===== src/rtl/input_port_ctrl_pkg.sv =====
// Shared types and defaults for the processor input port.
// Holds the FSM state encoding and default sizing constants.
package input_port_ctrl_pkg;

  localparam int DEF_DATA_W          = 16;
  localparam int DEF_DEBOUNCE_CYCLES = 1000000;

  typedef enum logic [1:0] {
    IDLE     = 2'd0,
    WAIT_KEY = 2'd1,
    VALID    = 2'd2
  } state_t;

endpackage


===== src/rtl/input_port_ctrl_key_debounce.sv =====
// Key synchronizer, debouncer and rising-edge pulse generator.
// A level change is accepted after DEBOUNCE_CYCLES differing samples.
module key_debounce
  import input_port_ctrl_pkg::*;
#(
  parameter int DEBOUNCE_CYCLES = DEF_DEBOUNCE_CYCLES
) (
  input  logic clkIn,
  input  logic reset,
  input  logic key_raw,
  output logic key_pulse
);

  localparam int CW = $clog2(DEBOUNCE_CYCLES + 1);
  localparam logic [CW-1:0] LAST = CW'(DEBOUNCE_CYCLES - 1);

  logic          r_sync1;
  logic          r_sync2;
  logic          r_key_db;
  logic          r_key_db_d;
  logic [CW-1:0] r_cnt;

  // Two-flop synchronizer for the asynchronous button.
  always_ff @(posedge clkIn or posedge reset) begin
    if (reset) begin
      r_sync1 <= 1'b0;
      r_sync2 <= 1'b0;
    end else begin
      r_sync1 <= key_raw;
      r_sync2 <= r_sync1;
    end
  end

  // Count consecutive differing samples; accept the new level on the last one.
  always_ff @(posedge clkIn or posedge reset) begin
    if (reset) begin
      r_key_db <= 1'b0;
      r_cnt    <= '0;
    end else if (r_sync2 == r_key_db) begin
      r_cnt <= '0;
    end else if (r_cnt == LAST) begin
      r_key_db <= r_sync2;
      r_cnt    <= '0;
    end else begin
      r_cnt <= r_cnt + 1'b1;
    end
  end

  // Delayed copy of the debounced level for edge detection.
  always_ff @(posedge clkIn or posedge reset) begin
    if (reset) r_key_db_d <= 1'b0;
    else       r_key_db_d <= r_key_db;
  end

  assign key_pulse = r_key_db & ~r_key_db_d;

endmodule


===== src/rtl/input_port_ctrl.sv =====
// Processor IN-instruction port: waits for a debounced key press
// and hands the synchronized switch word to the processor.
module input_port_ctrl
  import input_port_ctrl_pkg::*;
#(
  parameter int DATA_W          = DEF_DATA_W,
  parameter int DEBOUNCE_CYCLES = DEF_DEBOUNCE_CYCLES
) (
  input  logic              clkIn,
  input  logic              reset,
  input  logic [DATA_W-1:0] sw_raw,
  input  logic              key_raw,
  input  logic              in_req,
  input  logic              in_ack,
  output logic [DATA_W-1:0] in_data,
  output logic              in_valid,
  output logic              waiting,
  output logic              key_pulse
);

  state_t            r_state;
  state_t            w_next;
  logic [DATA_W-1:0] r_sw_s1;
  logic [DATA_W-1:0] r_sw_s2;
  logic [DATA_W-1:0] r_data;
  logic              w_key_pulse;
  logic              w_capture;

  key_debounce #(
    .DEBOUNCE_CYCLES(DEBOUNCE_CYCLES)
  ) u_key_debounce (
    .clkIn    (clkIn),
    .reset    (reset),
    .key_raw  (key_raw),
    .key_pulse(w_key_pulse)
  );

  // Two-flop synchronizer for the switch bank.
  always_ff @(posedge clkIn or posedge reset) begin
    if (reset) begin
      r_sw_s1 <= '0;
      r_sw_s2 <= '0;
    end else begin
      r_sw_s1 <= sw_raw;
      r_sw_s2 <= r_sw_s1;
    end
  end

  // State register.
  always_ff @(posedge clkIn or posedge reset) begin
    if (reset) r_state <= IDLE;
    else       r_state <= w_next;
  end

  // Next-state logic; presses outside WAIT_KEY are dropped, not buffered.
  always_comb begin
    w_next = r_state;
    unique case (r_state)
      IDLE: begin
        if (in_req) w_next = WAIT_KEY;
      end
      WAIT_KEY: begin
        if (w_key_pulse)  w_next = VALID;
        else if (!in_req) w_next = IDLE;
      end
      VALID: begin
        if (in_ack) w_next = IDLE;
      end
      default: w_next = IDLE;
    endcase
  end

  assign w_capture = (r_state == WAIT_KEY) && w_key_pulse;

  // Capture the switch word on the accepted press; hold it otherwise.
  always_ff @(posedge clkIn or posedge reset) begin
    if (reset)          r_data <= '0;
    else if (w_capture) r_data <= r_sw_s2;
  end

  assign in_data   = r_data;
  assign in_valid  = (r_state == VALID);
  assign waiting   = (r_state == WAIT_KEY);
  assign key_pulse = w_key_pulse;

endmodule


===== config.mk =====
export PLATFORM = ihp-sg13g2
export DESIGN_NAME = input_port_ctrl
export DESIGN_NICKNAME = d
export VERILOG_FILES = /design/src/rtl/input_port_ctrl_pkg.sv /design/src/rtl/input_port_ctrl_key_debounce.sv /design/src/rtl/input_port_ctrl.sv
export SDC_FILE = /design/constraint.sdc
export NUM_CORES = 1
export LEC_CHECK = 0
export CAP_MARGIN = 20
export CORE_ASPECT_RATIO = 2
export CORE_MARGIN = 35
export CORE_UTILIZATION = 53
export DETAILED_ROUTE_END_ITERATION = 10
export DONT_BUFFER_PORTS = 1
export HOLD_SLACK_MARGIN = 0.1
export PLACE_DENSITY_LB_ADDON = 0.25
export RECOVER_POWER = 100
export SLEW_MARGIN = 20
export SYNTH_ARGS = -nofsm -noshare
export SYNTH_HDL_FRONTEND = slang
export SYNTH_SLANG_ARGS = --single-unit
export TNS_END_PERCENT = 50

===== constraint.sdc =====
create_clock -name clkIn -period 1.5 [get_ports clkIn]
set_input_delay 0.075 -clock clkIn [delete_from_list [all_inputs] [get_ports clkIn]]
set_output_delay 0.075 -clock clkIn [all_outputs]
set_load 0.02 [all_outputs]

==> flow_summary.yaml, run 1 <==
grt:
  track_usage: 0.0391
  grt_overflow: 0
  grt_pass1_vias: 1657
  grt_start_max_net_pins: 17
  antenna_found_initial: 0
  grt_pass1_wl_um: 11800
yosys:
  avgSynthCellArea_um2: 26.1
  synth_cell_types: 26
  syn-cell-area_um2: 4930
  synthTopCellsByArea: "dfrbpq_1 74%, mux2_1 6.3%, xnor2_1 2.9%, nor2_1 2.2%, nand4_1 1.8%"
  synthCells: 189
  yosysMostFrequentCell: "dfrbpq_1"
  ys_seq_area_frac: 0.735
  ys.flop_type: "dfrbpq_1"
  yosysWarnings: 1
  synth_common_cells: "74 x dfrbpq_1, 17 x mux2_1, 15 x nor2_1"
  yosys_register_bits: 74
  synthesis.nets: 210
  yosys.area.top_type_share: 0.735
  synth_top_area_cell: "dfrbpq_1"
clocking:
  cts_max_level: 4
  clkTransAtPathRegs_ns: 0.03
  cts_made_buffers: 17
  cts_tree: "done"
  cts_root_buffer: "buf_4"
  clkSinkCount: 74
  ctsLongestPathBuffers: 2
  insertion_delay_ns: 0.33
  cts_setup_buffers: 0
floorplanning:
  die_w_um: 138
  initial_utilization: 0.547
  die_y_um: 206
  ios: 40
  floorplan.rows: 35
  design.core.area_um2: 9020
  num_tap_cells: 0
  die-area_um2: 28500
timing:
  fin_crit_ns: 1.29
  period_share: 0.858
  post-route-worst-setup-slack_ns: 0.212
  relSlewSlack: 0.851
  grt_setup_unrepaired: "false"
  holdWs_ns: 0.136
  drv_fanout: 1
  finalHoldViolCount: 0
  fmaxAchievable_mhz: 777
  setup_violations: 0
  fin_worst_skew_ns: 0.00863
  final_max_slew_viol_count: 0
  final.setup.tns_ns: 0
  tightest_slew_ns: 0.374
detailed_routing:
  dr_wl_metal4_um: 166
  drtAntennaViolNets: 0
  vias: 1603
  routed_wl_um: 7690
  wl_metal2_um: 4740
  wire_per_inst_um: 30.9
  viasPerCell: 6.44
  drc: 0
  drtPass1Iterations: 4
  top_layer_used: "Metal4"
  routed-wl-metal3_um: 2780
  drt-initial-drc-count: 135
layout:
  fin_nets: 266
  utilization: 0.643
  drive_gt1_frac: 0.0723
  syn2layout_area_growth_pct: 17.5
  fin_cells: 249
  final_area_um2: 5800
  n_antenna_cell: 0
  fill_cells: 396
placed_design:
  dpl_worst_slack_ns: 0.255
  place_area_um2: 5040
  place_hpwl_um: 5940
  port_buffers: 0
  gp_congestion: 0.528
  dp.cells: 205
critical_path:
  arrival_ns: 1.49
  cp-start-kind: "flop"
  crit_chain: "nand4_1 -> or4_1 -> or3_1 -> a21oi_1"
  cp-end-kind: "flop"
  worst-path-stages: 4
  worstPathRequired_ns: 1.70
  critPathSlowestCell: "nand4_1"
  cp.buffers_inverters: 0
  max_stage_delay_ns: 0.36
  path_max_fanout: 7
  crit_family: "simple AND/OR/NAND/NOR gates"
  rr_worst_depth: 4
  critical_path_class: "flop to flop"
power_and_ir_drop:
  cellLeakagePower_nw: 243
  power.density_nw_per_um2: 705
  power_mw: 4.09
  vdd_drop_max_mv: 3.99
run_status:
  status: "finished with violations"
  failed_checks: "fanout limit"
worst_hold_path:
  min_path_cells: 1
  hold_class: "input pin to flop"
flow_run:
  cap_violations: 0
[power by group]
group	total, mW	internal (mW)	switching [mW]
clock network	1.31	0.814	0.491
logic	0.0807	0.0415	0.0392
registers	2.70	2.69	0.0133
[path summary, 6_finish.rpt]
check,from,slack [ns],endpoint
setup reg to reg,u_key_debounce.r_cnt[4]$_DFF_PP0_,0.21,u_key_debounce.r_cnt[18]$_DFF_PP0_
min in group asynchronous,reset,0.43,u_key_debounce.r_cnt[16]$_DFF_PP0_
hold / removal,sw_raw[13],0.14,r_sw_s1[13]$_DFF_PP0_
setup / recovery,u_key_debounce.r_cnt[4]$_DFF_PP0_,0.21,u_key_debounce.r_cnt[18]$_DFF_PP0_
hold reg to reg,r_sw_s1[11]$_DFF_PP0_,0.19,r_sw_s2[11]$_DFF_PP0_
max in group asynchronous,reset,0.54,u_key_debounce.r_cnt[0]$_DFF_PP0_
[registers in the layout, indices dropped and copies added (netlist names)]
signal and count:
r_state 2, u_key_debounce.r_sync2 1, in_data 16, u_key_debounce.r_key_db_d 1, u_key_debounce.r_sync1 1, r_sw_s2 16, u_key_debounce.r_key_db 1, u_key_debounce.r_cnt 20
r_sw_s1 16
[final cells by class]
cell class                 count  area, µm²  share of cell area
timing repair buffer          43        503              0.0867
clock inverter                 6       32.7             0.00564
clock buffer                  17        392              0.0676
inverter                       6       32.7             0.00564
multi-input combinational    103       1210               0.209
sequential                    74       3630               0.626
[timing repair]
action / in CTS / in global routing
hold buffers: 20 / 1
gates resized for setup: 0 / 0
hold endpoints to repair: 24 / 1
[layout by cell type, fill, tap and decap left out]
| cell type | count |
|---|---|
| dfrbpq_1 | 74 |
| buf_1 | 22 |
| dlygate4sd3_1 | 21 |
| mux2_1 | 17 |
| buf_8 | 16 |
| nor2_1 | 15 |
| inv_1 | 12 |
| xnor2_1 | 10 |
| nand4_1 | 8 |
| a21oi_1 | 7 |
| nand2_1 | 7 |
| o21ai_1 | 5 |
| nor4_1 | 5 |
| xor2_1 | 4 |
| nor2b_1 | 3 |
| nand2b_1 | 3 |
| or3_1 | 3 |
| and3_1 | 3 |
| nand3_1 | 3 |
| or4_1 | 2 |
| a21o_1 | 2 |
| nor4_2 | 1 |
| and4_1 | 1 |
| or2_1 | 1 |
| nor3_1 | 1 |
| nand3b_1 | 1 |
| and2_1 | 1 |
| buf_4 | 1 |
[metal layers]
metal / GRT usage / vias up
Metal1: - / 831
Metal2: 0.113 / 731
Metal3: 0.0508 / 41
Metal4: 0 / 0
Metal5: 0 / -
[kinds of logic (layout without fill, tap and decap cells)]
logic type / Yosys count / after routing / synth area share
and+or+nand+nor: 58 / 58 / 0.117
DFF: 74 / 74 / 0.735
buffers and inverters: 12 / 72 / 0.0169
AOI/OAI and AO/OA: 14 / 14 / 0.0272
xor gates and xnor gates: 14 / 14 / 0.0412
muxes: 17 / 17 / 0.0625
No activity file was read; power rests on OpenSTA's default activity.
==> run 2: changes to the inputs <==
--- a/config.mk
+++ b/config.mk
@@ -6,9 +6,9 @@
 export NUM_CORES = 1
 export LEC_CHECK = 0
 export CAP_MARGIN = 20
-export CORE_ASPECT_RATIO = 2
+export CORE_ASPECT_RATIO = 1.5
 export CORE_MARGIN = 35
-export CORE_UTILIZATION = 53
+export CORE_UTILIZATION = 55
 export DETAILED_ROUTE_END_ITERATION = 10
 export DONT_BUFFER_PORTS = 1
 export HOLD_SLACK_MARGIN = 0.1
==> constraint.sdc (replaced) <==
create_clock -name clkIn -period 1.3 [get_ports clkIn]
set_input_delay 0.065 -clock clkIn [delete_from_list [all_inputs] [get_ports clkIn]]
set_output_delay 0.065 -clock clkIn [all_outputs]
set_load 0.02 [all_outputs]
==> run 2 against run 1 <==
Compared with the run above: the run still ends with fanout limit unresolved; global-route usage up 0.14 points; die area down 4.0%; cell count down 0.40%; sequential cell count unchanged; first-iteration DRC count down 50%; worst hold slack worse by 0.0081 ns; total power up 15%; clock skew down 0.0049 ns; cell area up 0.22%; critical path depth up 1; fmax up 8.1%; largest cell class unchanged.
==> flow_summary.yaml, run 2 (same netlist as run 1, synthesis figures left out) <==
run_status:
  status: "finished with violations"
  failed_checks: "fanout limit"
worst_hold_path:
  hold_end: "r_sw_s1[10]$_DFF_PP0_"
  hold_class: "input pin to flop"
  hp-start: "sw_raw[10]"
  min_path_cells: 1
floorplanning:
  ios: 40
  num_tap_cells: 0
  design.core.area_um2: 8420
  die-area_um2: 27400
  floorplan.rows: 29
  initial_utilization: 0.586
  die_y_um: 186
  die_w_um: 147
layout:
  largest_reg_flops: 20
  top_register: "u_key_debounce.r_cnt"
  fill_cells: 349
  layout_common_cells: "74 x dfrbpq_1, 22 x dlygate4sd3_1, 20 x buf_1"
  drive_gt1_frac: 0.0766
  final_common_cell: "dfrbpq_1"
  syn2layout_area_growth_pct: 17.8
  multi_input_area_um2: 1220
  regArea_um2: 3630
  fin_nets: 265
  n_antenna_cell: 0
timing:
  period_share: 0.916
  grt_setup_unrepaired: "false"
  tightest_slew_ns: 0.285
  final_max_slew_viol_count: 0
  final.setup.tns_ns: 0
  setup_violations: 0
  fin_crit_ns: 1.19
  relSlewSlack: 0.886
  drv_fanout: 1
  finalHoldViolCount: 0
  fmaxAchievable_mhz: 840
  post-route-worst-setup-slack_ns: 0.109
  fin_worst_skew_ns: 0.00373
critical_path:
  rrSetupSlack_ns: 0.11
  worstPathRequired_ns: 1.50
  critical_path_class: "flop to flop"
  critPathSlowestCell: "or4_1"
  cp-start-kind: "flop"
  max_stage_delay_ns: 0.27
  regToRegEndpoint: "u_key_debounce.r_cnt[18]$_DFF_PP0_"
  crit_chain: "nand4_1 -> buf_1 -> or4_1 -> or3_1 -> a21oi_1"
  arrival_ns: 1.39
  rr_worst_depth: 5
  crit_family: "simple AND/OR/NAND/NOR gates"
  r2r_start: "u_key_debounce.r_cnt[0]$_DFF_PP0_"
  path_max_fanout: 8
  cp.buffers_inverters: 1
  cp-end-kind: "flop"
detailed_routing:
  wire_per_inst_um: 31.3
  routed-wl-metal3_um: 2960
  dr_wl_metal4_um: 191
  viasPerCell: 6.48
  vias: 1608
  drtPass1Iterations: 4
  top_layer_used: "Metal4"
  wl_metal2_um: 4610
  drtAntennaViolNets: 0
  routed_wl_um: 7760
  drt-initial-drc-count: 68
  drc: 0
power_and_ir_drop:
  vdd_drop_max_mv: 2.53
  clock_power_share: 0.319
  power.density_nw_per_um2: 811
  switching_share: 0.132
  power_frac_comb: 0.020
  pwr-share-seq: 0.662
  power.switching_uw: 622
  cellLeakagePower_nw: 207
  p_int_mw: 4.09
clocking:
  cts_made_buffers: 17
  clkTransAtPathRegs_ns: 0.03
  cts_tree: "done"
  cts_max_level: 4
  cts_root_buffer: "buf_4"
  ctsResizeCount: 0
  cts_setup_buffers: 0
  clkSinkCount: 74
  insertion_delay_ns: 0.33
  ctsHoldBuffers: 20
  ctsLongestPathBuffers: 2
flow_run:
  cap_violations: 0
placed_design:
  port_buffers: 0
  place_hpwl_um: 5680
  gp_congestion: 0.510
  dpl_worst_slack_ns: 0.141
grt:
  track_usage: 0.0404
  grt_pass1_vias: 1627
  grt_overflow: 0
  grt_start_max_net_pins: 17
  antenna_found_initial: 0
  grt_pass1_wl_um: 11900
run 2: how the worst max path moves through the flow:
stage                     slack [ns]                                 from                                  to  depth (start not counted)
final                           0.11    u_key_debounce.r_cnt[0]$_DFF_PP0_  u_key_debounce.r_cnt[18]$_DFF_PP0_                          5
after global routing           0.009    u_key_debounce.r_cnt[0]$_DFF_PP0_  u_key_debounce.r_cnt[18]$_DFF_PP0_                          5
after CTS                       0.12    u_key_debounce.r_cnt[0]$_DFF_PP0_  u_key_debounce.r_cnt[18]$_DFF_PP0_                          5
after detailed placement        0.14    u_key_debounce.r_cnt[0]$_DFF_PP0_  u_key_debounce.r_cnt[18]$_DFF_PP0_                          5
after global placement          0.22    u_key_debounce.r_cnt[0]$_DFF_PP0_  u_key_debounce.r_cnt[18]$_DFF_PP0_                          5
after floorplan                 0.17  u_key_debounce.r_key_db$_DFFE_PP0P_              in_data[0]$_DFFE_PP0P_                          5
run 2: power by group through the flow:
| stage | Sequential (mW) | Combinational, mW | Clock, mW |
|---|---|---|---|
| finish | 3.12 | 0.0930 | 1.50 |
| global route | 3.12 | 0.101 | 1.62 |
| CTS | 3.12 | 0.0915 | 1.53 |
| detailed placement | 3.14 | 0.0542 | 0 |
| global placement | 3.14 | 0.0515 | 0 |
| floorplan | 3.14 | 0.0356 | 0 |
run 2: through the flow:
step / area (µm²) / hold slack (ns) / power [mW] / util / instances
floorplan: 4930 / 0.0972 / 3.18 / - / 189
global route: 5810 / 0.102 / 4.84 / 0.690 / 248
CTS: 5780 / 0.112 / 4.74 / 0.687 / 246
global placement: 5030 / 0.0977 / 3.19 / 0.598 / 203
detailed placement: 5030 / 0.0977 / 3.20 / 0.598 / 203
finish: 5810 / 0.128 / 4.71 / 0.690 / 248
run 2: layout make-up:
type,instances,share of cell area
multi-input combinational,103,0.210
sequential,74,0.624
timing repair buffer,42,0.0868
clock inverter,6,0.00562
inverter,6,0.00562
clock buffer,17,0.0675
run 2: layer usage:
| metal | GRT usage | vias up |
|---|---|---|
| Metal5 | 0 | - |
| Metal4 | 0.000821 | 0 |
| Metal3 | 0.0554 | 29 |
| Metal2 | 0.112 | 756 |
| Metal1 | - | 823 |
run 2: worst register-to-register path, stage by stage, from the launching register on:
cell	delay (ns)
dfrbpq_1	0.24
nand4_1	0.13
buf_1	0.19
or4_1	0.27
or3_1	0.15
a21oi_1	0.09
==> run 3: changes to the inputs <==
--- a/config.mk
+++ b/config.mk
@@ -14,6 +14,7 @@
 export HOLD_SLACK_MARGIN = 0.1
 export PLACE_DENSITY_LB_ADDON = 0.25
 export RECOVER_POWER = 100
+export SETUP_SLACK_MARGIN = 0.2
 export SLEW_MARGIN = 20
 export SYNTH_ARGS = -nofsm -noshare
 export SYNTH_HDL_FRONTEND = slang
==> run 3 against run 2 <==
Compared with the run above: the run still ends with fanout limit unresolved; first-iteration DRC count increased by 50%; sequential cell count stayed put; register-to-register slack improved by 0.08 ns; combinational power is 2.4% higher; utilization grew 2.3 points; clock-buffer cell count is the same; via count is 8.3% higher; wire length up 7.1%; clock power is essentially flat; cell area is 3.3% higher; non-clock buffer count increased by 22; clock skew barely moved; largest cell class unchanged.
==> flow_summary.yaml, run 3 (same netlist as run 1, synthesis figures left out) <==
clocking:
  cts_tree: "done"
  ctsLongestPathBuffers: 2
  cts_root_buffer: "buf_4"
  insertion_delay_ns: 0.32
  cts_made_buffers: 17
  clkTransAtPathRegs_ns: 0.03
  cts_max_level: 4
  clkSinkCount: 74
power_and_ir_drop:
  power.switching_uw: 622
  switching_share: 0.132
  pwr-share-seq: 0.662
  cellLeakagePower_nw: 198
  power_frac_comb: 0.020
  clock_power_share: 0.318
  p_int_mw: 4.09
  power.density_nw_per_um2: 786
  power_mw: 4.72
  vdd_drop_max_mv: 3.36
timing:
  period_share: 0.851
  final_max_slew_viol_count: 0
  setup_violations: 0
  fmaxAchievable_mhz: 904
  relSlewSlack: 0.901
  tightest_slew_ns: 0.249
  holdWs_ns: 0.132
  final.setup.tns_ns: 0
  grt_setup_unrepaired: "true"
  post-route-worst-setup-slack_ns: 0.194
  drv_fanout: 1
  fin_crit_ns: 1.11
  finalHoldViolCount: 0
  fin_worst_skew_ns: 0.00361
floorplanning:
  die-area_um2: 27400
  floorplan.rows: 29
  die_w_um: 147
  die_y_um: 186
  initial_utilization: 0.586
  num_tap_cells: 0
  design.core.area_um2: 8420
  ios: 40
critical_path:
  worstPathRequired_ns: 1.50
  r2r_start: "u_key_debounce.r_cnt[0]$_DFF_PP0_"
  cp.buffers_inverters: 2
  max_stage_delay_ns: 0.25
  cp-end-kind: "flop"
  crit_chain: "nand4_1 -> buf_4 -> or4_1 -> buf_1 -> o21ai_1 -> a21oi_1"
  critical_path_class: "flop to flop"
  crit_family: "simple AND/OR/NAND/NOR gates"
  cp-start-kind: "flop"
  path_max_fanout: 8
  worstSetupStartpoint: "u_key_debounce.r_cnt[0]$_DFF_PP0_"
  critPathSlowestCell: "or4_1"
  arrival_ns: 1.31
placed_design:
  gp_congestion: 0.510
  place_hpwl_um: 5680
  dp.cells: 203
  dpl_worst_slack_ns: 0.141
  port_buffers: 0
detailed_routing:
  drc: 0
  drtPass1Iterations: 4
  wire_per_inst_um: 30.8
  viasPerCell: 6.45
  vias: 1741
  drtAntennaViolNets: 0
  routed_wl_um: 8310
  drt-initial-drc-count: 102
layout:
  multi_input_area_um2: 1220
  fin_cells: 270
  n_antenna_cell: 0
  drive_gt1_frac: 0.122
  regArea_um2: 3650
  syn2layout_area_growth_pct: 21.6
  fin_nets: 287
  final_common_cell: "dfrbpq_1"
  largest_reg_flops: 20
  layout_common_cells: "62 x dfrbpq_1, 40 x buf_1, 22 x dlygate4sd3_1"
  top_register: "u_key_debounce.r_cnt"
  fill_cells: 336
run_status:
  failed_checks: "fanout limit"
  status: "finished with violations"
grt:
  antenna_found_initial: 0
  grt_pass1_vias: 1635
  grt_start_max_net_pins: 17
  track_usage: 0.0408
  grt_overflow: 0
  grt_pass1_wl_um: 12000
flow_run:
  cap_violations: 0
worst_hold_path:
  hold_class: "input pin to flop"
  hp-start: "sw_raw[10]"
==> run 3: repair_timing <==
item / 4_1_cts / 5_1_grt
hold endpoints to repair: 33 / 2
setup endpoints to repair: 10 / 20
setup buffers: 2 / 20
hold buffers: 20 / 2
pin swaps: 2 / 14
resized for setup: 2 / 19
==> run 3: final timing paths <==
kind                                                       to  slack [ns]  cells after the start
setup / recovery           u_key_debounce.r_cnt[19]$_DFF_PP0_        0.19                      6
hold / removal                          r_sw_s1[10]$_DFF_PP0_        0.13                      1
setup reg to reg           u_key_debounce.r_cnt[19]$_DFF_PP0_        0.19                      6
hold reg to reg                          r_sw_s2[7]$_DFF_PP0_        0.19                      0
max in group asynchronous  u_key_debounce.r_cnt[11]$_DFF_PP0_        0.40                      4
min in group asynchronous                r_sw_s1[0]$_DFF_PP0_        0.36                      2
==> run 3: final cells by class <==
type	instances	area share
clock buffers	17	0.0653
inverters	6	0.00544
multi-input cells	103	0.204
repair buffers	64	0.112
flip-flops and latches	74	0.608
clock inverters	6	0.00544
==> run 3: metal layers <==
| metal | routed length [µm] | global-route usage |
|---|---|---|
| Metal2 | 4880 | 0.114 |
| Metal4 | 366 | 0.000328 |
| Metal3 | 3040 | 0.0557 |
| Metal5 | 28 | 0 |
==> run 3: metrics by stage <==
step,utilization,cell area (µm²)
floorplan,-,4930
global placement,0.598,5030
detailed placement,0.598,5030
CTS,0.690,5810
global route,0.713,6000
finish,0.713,6000
==> run 3: power by group through the flow <==
stage               combinational (mW)  clock (mW)  sequential [mW]
floorplan                       0.0356           0             3.14
global placement                0.0515           0             3.14
detailed placement              0.0542           0             3.14
CTS                             0.0915        1.53             3.12
global route                     0.103        1.62             3.12
finish                          0.0952        1.50             3.12
